$ cat src/rtl/sysram_access_ctrl.sv
// System RAM access sequencer: turns one-shot read/write requests into CS/OE/WE/RDR_EN timing
// and DATA-bus tri-state enables. Optional macro SYSRAM_CTRL_BACK2BACK_EN accepts a new request in DONE.
module sysram_access_ctrl #(
   parameter int ADDR_W   = 5,
   parameter int DATA_W   = 8,
   parameter int RD_WAIT  = 1,
   parameter int WR_PULSE = 1
) (
   input  logic              clk_i,
   input  logic              rst_n_i,
   input  logic              req_i,
   input  logic              req_we_i,
   input  logic              req_src_i,
   input  logic [ADDR_W-1:0] req_addr_i,
   input  logic [DATA_W-1:0] ram_data_in_i,
   output logic              busy_o,
   output logic              ack_o,
   output logic [DATA_W-1:0] rd_data_o,
   output logic              ram_cs_o,
   output logic              ram_oe_o,
   output logic              ram_we_o,
   output logic [ADDR_W-1:0] ram_addr_o,
   output logic              alu_bus_en_o,
   output logic              port_bus_en_o,
   output logic              rdr_en_o,
   output logic [2:0]        dbg_state_o
);

   localparam int CNT_MAX = (RD_WAIT > WR_PULSE) ? RD_WAIT : WR_PULSE;
   localparam int CNT_W   = $clog2(CNT_MAX + 1);
   localparam logic [CNT_W-1:0] RD_LOAD = CNT_W'((RD_WAIT > 0) ? (RD_WAIT - 1) : 0);
   localparam logic [CNT_W-1:0] WR_LOAD = CNT_W'(WR_PULSE - 1);

   typedef enum logic [2:0] {
      ST_IDLE  = 3'd0,
      ST_SETUP = 3'd1,
      ST_RWAIT = 3'd2,
      ST_RCAP  = 3'd3,
      ST_WSTB  = 3'd4,
      ST_WHOLD = 3'd5,
      ST_DONE  = 3'd6
   } state_t;

   state_t              state_q, state_d;
   logic [CNT_W-1:0]    cnt_q, cnt_d;
   logic [ADDR_W-1:0]   addr_q, addr_d;
   logic                we_q, we_d;
   logic                src_q, src_d;
   logic [DATA_W-1:0]   rd_data_q, rd_data_d;
   logic                busy_q, busy_d;
   logic                ack_q, ack_d;
   logic                cs_q, cs_d;
   logic                oe_q, oe_d;
   logic                wstb_q, wstb_d;
   logic                alu_en_q, alu_en_d;
   logic                port_en_q, port_en_d;
   logic                rdr_q, rdr_d;
   logic                bus_d;
   logic                accept;

   always_comb begin
      state_d   = state_q;
      cnt_d     = cnt_q;
      addr_d    = addr_q;
      we_d      = we_q;
      src_d     = src_q;
      rd_data_d = rd_data_q;
      accept    = 1'b0;

      case (state_q)
         ST_IDLE:  accept = req_i;
         ST_SETUP: begin
            if (we_q) begin
               state_d = ST_WSTB;
               cnt_d   = WR_LOAD;
            end else if (RD_WAIT > 0) begin
               state_d = ST_RWAIT;
               cnt_d   = RD_LOAD;
            end else begin
               state_d = ST_RCAP;
            end
         end
         ST_RWAIT: begin
            if (cnt_q == '0) state_d = ST_RCAP;
            else             cnt_d   = cnt_q - 1'b1;
         end
         ST_RCAP: begin
            rd_data_d = ram_data_in_i;
            state_d   = ST_DONE;
         end
         ST_WSTB: begin
            if (cnt_q == '0) state_d = ST_WHOLD;
            else             cnt_d   = cnt_q - 1'b1;
         end
         ST_WHOLD: state_d = ST_DONE;
         ST_DONE: begin
            state_d = ST_IDLE;
`ifdef SYSRAM_CTRL_BACK2BACK_EN
            accept  = req_i;
`else
            accept  = 1'b0;
`endif
         end
         default: state_d = ST_IDLE;
      endcase

      if (accept) begin
         state_d = ST_SETUP;
         addr_d  = req_addr_i;
         we_d    = req_we_i;
         src_d   = req_src_i;
      end

      // Outputs are decoded from the next state so every pin comes straight from a flop.
      busy_d    = (state_d != ST_IDLE);
      ack_d     = (state_d == ST_DONE);
      cs_d      = (state_d != ST_IDLE) && (state_d != ST_DONE);
      oe_d      = (state_d == ST_RWAIT) || (state_d == ST_RCAP);
      rdr_d     = (state_d == ST_RCAP);
      wstb_d    = (state_d == ST_WSTB);
      bus_d     = ((state_d == ST_SETUP) && we_d) || (state_d == ST_WSTB) || (state_d == ST_WHOLD);
      alu_en_d  = bus_d && !src_d;
      port_en_d = bus_d && src_d;
   end

   always_ff @(posedge clk_i or negedge rst_n_i) begin
      if (!rst_n_i) begin
         state_q   <= ST_IDLE;
         cnt_q     <= '0;
         addr_q    <= '0;
         we_q      <= 1'b0;
         src_q     <= 1'b0;
         rd_data_q <= '0;
         busy_q    <= 1'b0;
         ack_q     <= 1'b0;
         cs_q      <= 1'b0;
         oe_q      <= 1'b0;
         wstb_q    <= 1'b0;
         alu_en_q  <= 1'b0;
         port_en_q <= 1'b0;
         rdr_q     <= 1'b0;
      end else begin
         state_q   <= state_d;
         cnt_q     <= cnt_d;
         addr_q    <= addr_d;
         we_q      <= we_d;
         src_q     <= src_d;
         rd_data_q <= rd_data_d;
         busy_q    <= busy_d;
         ack_q     <= ack_d;
         cs_q      <= cs_d;
         oe_q      <= oe_d;
         wstb_q    <= wstb_d;
         alu_en_q  <= alu_en_d;
         port_en_q <= port_en_d;
         rdr_q     <= rdr_d;
      end
   end

   assign busy_o        = busy_q;
   assign ack_o         = ack_q;
   assign rd_data_o     = rd_data_q;
   assign ram_cs_o      = cs_q;
   assign ram_oe_o      = oe_q;
   assign ram_we_o      = wstb_q;
   assign ram_addr_o    = addr_q;
   assign alu_bus_en_o  = alu_en_q;
   assign port_bus_en_o = port_en_q;
   assign rdr_en_o      = rdr_q;
   assign dbg_state_o   = state_q;

endmodule

$ cat config.mk
export PLATFORM = ihp-sg13g2
export DESIGN_NAME = sysram_access_ctrl
export DESIGN_NICKNAME = d
export VERILOG_FILES = /design/src/rtl/sysram_access_ctrl.sv
export SDC_FILE = /design/constraint.sdc
export NUM_CORES = 1
export LEC_CHECK = 0
export ABC_AREA = 1
export BUFFER_PORTS_ARGS = -buffer_cell sg13g2_buf_2
export CORE_MARGIN = 18
export CORE_UTILIZATION = 45
export CTS_CLUSTER_SIZE = 4
export DETAILED_ROUTE_END_ITERATION = 7
export GPL_TIMING_DRIVEN = 0
export MAX_ROUTING_LAYER = Metal4
export PLACE_DENSITY = 0.79
export SLEW_MARGIN = 15
export SYNTH_ARGS = -nofsm -noshare
export SYNTH_HDL_FRONTEND = slang
export SYNTH_SLANG_ARGS = --single-unit
$ cat constraint.sdc
create_clock -name clk_i -period 1.1 [get_ports clk_i]
set_input_delay 0 -clock clk_i [delete_from_list [all_inputs] [get_ports clk_i]]
set_output_delay 0 -clock clk_i [all_outputs]
set_load 0.01 [all_outputs]
==> results_dict.tcl, run 1 <==
set metrics [dict create \
    grt_pass1_vias 820 \
    tapCellCount 0 \
    root_buffer "buf_2" \
    synth_area_per_cell_um2 24.0 \
    ys.flop_type "dfrbpq_1" \
    status "finished clean" \
    die-area_um2 10100 \
    ys_seq_area_frac 0.681 \
    hold_violations 0 \
    drc_errors 0 \
    pre_cts_ws_ps -39.0 \
    p_per_area_nw_per_um2 1310 \
    htree_levels 2 \
    rsz0062_at_grt "false" \
    synth_area_um2 1870 \
    path_class "reg2reg" \
    initial_utilization 0.484 \
    holdCritStartpoint "req_src_i" \
    syn_inst 78 \
    fin_setup_tns_ps 0 \
    io_pins 42 \
    antenna_found_initial 0 \
    firstDrtPassIters 4 \
    leakage_nw 99.5 \
    cts_tree "done" \
    r2r-start "dbg_state_o[2]" \
    fin_area_um2 2590 \
    globalplace.congestion 0.631 \
    layout.nets 165 \
    fmax_ghz 1.02 \
    postLayoutCoreUtil 0.670 \
    ys_warn_count 1 \
    die_height_um 100 \
    clock_skew_ps 9.78 \
    dpl.hpwl_um 2730 \
    vias_per_cell 5.20 \
    cp-startpoint "dbg_state_o[2]" \
    post_route_cells_drive_above_1_share 0.429 \
    grt_max_degree 9 \
    fin_crit_sh 0.889 \
    setup_viol 0 \
    fillCellCount 188 \
    cp.arrival_ps 1070 \
    critical_path_required_ps 1190 \
    relSlewSlack 0.909 \
    grt_usage 0.0741 \
    clkSinkCount 26 \
    drv_slew 0 \
    grt_pass1_wl_um 5610 \
    vdd_drop_max_mv 15.5 \
    ys_seq_elements 26 \
    drtIter0Drc 54 \
    fin_ws_ps 122 \
    syn2layout_area_growth_pct 38.3 \
    numPlacedInstances 124 \
    period_minus_slack_ps 978 \
    num_antenna_cells 0 \
    cp_max_fo 8 \
    post_drt_wl_per_cell_um 25.2 \
    synth.net_count 96 \
    clk-insertion-delay-late_ps 210 \
    min_path_type "in2reg" \
    cts_buffers 5 \
    maxCapViolCount 0 \
    port_buffers 41 \
    clk_pin_slew_ps 80 \
    core_area_um2 3860 \
    route.vias.total 764 \
    drv_fanout 0 \
    stdcell_count 147 \
    totalWireLength_um 3700 \
    cts_buffer_depth 2 \
    start_kind "register" \
    place_area_um2 2280 \
    fp.dieW_um 100 \
    worst_pin_slew_ps 228 \
    ys_types 17 \
    antenna_left 0 \
    core.rowCount 16 \
    end_kind "register" \
    overflow 0 \
]
[registers in the layout (all words and copies together) (netlist names)]
| register | cells |
|---|---|
| rdr_en_o | 1 |
| ram_we_o | 1 |
| ram_addr_o | 5 |
| busy_o | 1 |
| src_q | 1 |
| rd_data_o | 8 |
| ack_o | 1 |
| port_bus_en_o | 1 |
| ram_cs_o | 1 |
| alu_bus_en_o | 1 |
| dbg_state_o | 3 |
| we_q | 1 |
| ram_oe_o | 1 |
[where the power goes]
group | switching (mW) | internal [mW] | total, mW
logic | 0.476 | 0.596 | 1.07
clock network | 0.189 | 0.0970 | 0.286
registers | 0.150 | 1.89 | 2.04
[kinds of logic after synthesis]
family	after synthesis	share of synthesized area
AOI/OAI and AO/OA	3	0.0145
DFF	26	0.681
buffers and inverters	8	0.0330
muxes	13	0.131
and+or+nand+nor	28	0.141
[synthesized netlist by cell type (2+ instances only)]
master | instances | area [um2]
mux2_2 | 5 | 99.8
nor2_1 | 4 | 29.0
nand2_1 | 5 | 36.3
mux2_1 | 8 | 145
nor2b_2 | 3 | 38.1
nand2_2 | 2 | 21.8
nand3_1 | 3 | 27.2
inv_1 | 7 | 38.1
dfrbpq_1 | 26 | 1270
o21ai_1 | 2 | 18.1
nor2_2 | 4 | 43.5
nor3_1 | 4 | 36.3
[through the flow]
step	power, mW	hold WS (ps)
global placement	3.04	169
finish	3.39	3.35
floorplan	2.63	97.0
detailed placement	3.09	177
CTS	3.40	0.871
global route	3.57	9.30
[worst max-delay path, cell delays in order (launching register included)]
cell,delay (ps)
dfrbpq_2,240
inv_1,70
nand3_1,70
buf_8,80
buf_4,120
nor2b_2,140
buf_1,90
nand2_1,50
[cell usage in the layout (no fill, tap or decap), drive strengths merged]
cell | synthesis | final
a21oi | 1 | 1
buf | 1 | 54
dfrbpq | 26 | 26
dlygate4sd3 | 0 | 14
inv | 7 | 9
mux2 | 13 | 13
nand2 | 7 | 7
nand2b | 1 | 1
nand3 | 3 | 3
nand3b | 1 | 1
nor2 | 8 | 8
nor2b | 4 | 4
nor3 | 4 | 4
o21ai | 2 | 2
[layout make-up]
cell class | instances | area, um2 | area share
clock buffer | 5 | 45.4 | 0.0175
sequential | 26 | 1280 | 0.493
inverter | 7 | 38.1 | 0.0147
multi-input combinational | 44 | 535 | 0.207
timing repair buffer | 62 | 659 | 0.255
buffer | 1 | 23.6 | 0.00912
clock inverter | 2 | 10.9 | 0.00421
[per-layer routing]
metal,global-route usage,wire length [um]
Metal2,0.144,2050
Metal3,0.0769,1590
Metal4,0,53
Metal5,-,0
[timing repair]
| action | in CTS | in global routing |
|---|---|---|
| pin swaps | 0 | 0 |
| endpoints found under the setup margin | 4 | 5 |
| setup buffers | 0 | 2 |
| hold endpoints to repair | 14 | 0 |
| gates resized for setup | 1 | 2 |
| hold buffers | 14 | 0 |
[path summary, 6_finish.rpt]
| path | endpoint | slack [ps] | cells past startpoint |
|---|---|---|---|
| min reg2reg | rd_data_o[0] | 330 | 1 |
| max reg2reg | dbg_state_o[1] | 120 | 7 |
| max in group asynchronous | rdr_en_o | 430 | 4 |
| min | alu_bus_en_o | 3 | 4 |
| min in group asynchronous | rd_data_o[4] | 120 | 2 |
| max | dbg_state_o[1] | 120 | 7 |
Note: power is estimated with default switching activity, not from simulation.
==> inputs of run 2 (changes only) <==
--- a/config.mk
+++ b/config.mk
@@ -6,14 +6,14 @@
 export NUM_CORES = 1
 export LEC_CHECK = 0
 export ABC_AREA = 1
-export BUFFER_PORTS_ARGS = -buffer_cell sg13g2_buf_2
+export BUFFER_PORTS_ARGS = -buffer_cell sg13g2_buf_1
 export CORE_MARGIN = 18
 export CORE_UTILIZATION = 45
 export CTS_CLUSTER_SIZE = 4
 export DETAILED_ROUTE_END_ITERATION = 7
 export GPL_TIMING_DRIVEN = 0
-export MAX_ROUTING_LAYER = Metal4
 export PLACE_DENSITY = 0.79
+export RECOVER_POWER = 25
 export SLEW_MARGIN = 15
 export SYNTH_ARGS = -nofsm -noshare
 export SYNTH_HDL_FRONTEND = slang
==> results_dict.tcl, run 2 (synthesis gave the netlist of run 1 again) <==
set metrics [dict create \
    core_area_um2 3860 \
    end_kind "register" \
    setup_viol 0 \
    top_usage_layer "Metal2" \
    place_area_um2 2200 \
    io_pins 42 \
    clock_skew_ps 8.14 \
    status "finished clean" \
    cts_buffer_depth 2 \
    tapCellCount 0 \
    worst-r2r-setup-slack_ps 80 \
    post_route_cells_drive_above_1_share 0.152 \
    syn2layout_area_growth_pct 33.3 \
    grt_use_metal4 0 \
    final_common_cell "buf_1" \
    largest_reg_flops 8 \
    clkSinkCount 26 \
    rsz0062_at_grt "false" \
    layout_common_cells "buf_1 (45), dfrbpq_1 (25), dlygate4sd3_1 (14)" \
    cp_top_family "simple AND/OR/NAND/NOR gates" \
    critical_path_required_ps 1160 \
    hold_violations 0 \
    globalplace.congestion 0.508 \
    drv_fanout 0 \
    layout.nets 163 \
    grt_usage 0.0527 \
    crit_chain "inv_1 > nand3_1 > buf_8 > buf_2 > nor2b_2 > nand3_1" \
    holdCritStartpoint "req_i" \
    die_height_um 100 \
    root_buffer "buf_2" \
    port_buffers 41 \
    drv_slew 0 \
    rr_endpoint "busy_o" \
    grt_max_degree 9 \
    fillCellCount 206 \
    power.total_mw 3.28 \
    slowest_delay_ps 230 \
    pre_cts_ws_ps -41.7 \
    stdcell_count 145 \
    vias_per_cell 5.23 \
    num_antenna_cells 0 \
    start_kind "register" \
    period_minus_slack_ps 1020 \
    clk-insertion-delay-late_ps 200 \
    final-seq-area_um2 1280 \
    p_per_area_nw_per_um2 1320 \
    worst-path-buf-inv 3 \
    core.rowCount 16 \
    min_path_type "in2reg" \
    post_drt_wl_per_cell_um 24.4 \
    holdWs_ps 23.7 \
    use_metal3 0.0761 \
    die-area_um2 10100 \
    initial_utilization 0.484 \
    antenna_left 0 \
    dpl.hpwl_um 2720 \
    grt_pass1_vias 826 \
    path_class "reg2reg" \
    multi_input_area_um2 535 \
    htree_levels 2 \
    route.vias.total 759 \
    cts_tree "done" \
    drtIter0Drc 33 \
    worst_pin_slew_ps 251 \
    fin_ws_ps 80.8 \
    grt_pass1_wl_um 5510 \
    maxCapViolCount 0 \
    cts_buffers 5 \
    fmax_ghz 0.981 \
    firstDrtPassIters 4 \
    fin_crit_sh 0.927 \
    clk_pin_slew_ps 80 \
    whs_path_depth 3 \
    cp.arrival_ps 1080 \
    numPlacedInstances 124 \
    use_metal2 0.143 \
    cts_setup_buffers 0 \
    totalWireLength_um 3540 \
    postLayoutCoreUtil 0.646 \
    vdd_drop_max_mv 7.31 \
    fp.dieW_um 100 \
    ff2ff_path_depth 6 \
    min_to "dbg_state_o[0]" \
    leakage_nw 99.3 \
    fin_area_um2 2490 \
    critical-path-slowest-cell "dfrbpq_2" \
    worst_path_most_repeated_cell "nand3_1" \
    overflow 0 \
    fin_setup_tns_ps 0 \
    drc_errors 0 \
    relSlewSlack 0.900 \
    r2r-start "dbg_state_o[2]" \
    cp_max_fo 8 \
    antenna_found_initial 0 \
]
==> run 2: tightest hold or removal path: cells and delay by family <==
kind	cells	cell delay, ps
buf+inv	1	70
simple gates	2	110
==> run 2: metal layers <==
layer | routed length, um | up-vias
Metal4 | 81 | 0
Metal5 | 0 | -
Metal2 | 1890 | 335
Metal1 | - | 412
Metal3 | 1570 | 12
==> run 2: power by group <==
group | switching (mW) | total (mW) | internal, mW
logic | 0.477 | 0.974 | 0.498
registers | 0.142 | 2.03 | 1.89
clock network | 0.184 | 0.281 | 0.0969
total | 0.803 | 3.28 | 2.48
==> run 2: how the worst max path moves through the flow <==
stage	startpoint	endpoint	slack, ps	depth (start not counted)
CTS	dbg_state_o[2]	busy_o	30	6
global route	dbg_state_o[2]	ram_cs_o	9	7
global placement	dbg_state_o[0]	alu_bus_en_o	220	6
finish	dbg_state_o[2]	busy_o	80	6
detailed placement	dbg_state_o[2]	busy_o	-40	6
floorplan	dbg_state_o[0]	alu_bus_en_o	270	6
==> run 2: final cells by class <==
| type | count | area share |
|---|---|---|
| multi-input cells | 44 | 0.215 |
| repair buffers | 60 | 0.226 |
| clock inverters | 2 | 0.00437 |
| inverters | 7 | 0.0153 |
| plain buffers | 1 | 0.00946 |
| flip-flops and latches | 26 | 0.512 |
| clock buffers | 5 | 0.0182 |
==> run 2: what timing repair did <==
item                       in CTS  in global routing
hold buffers                   14                  0
setup endpoints to repair       2                  2
resized for setup               1                  1
hold endpoints to repair       14                  0
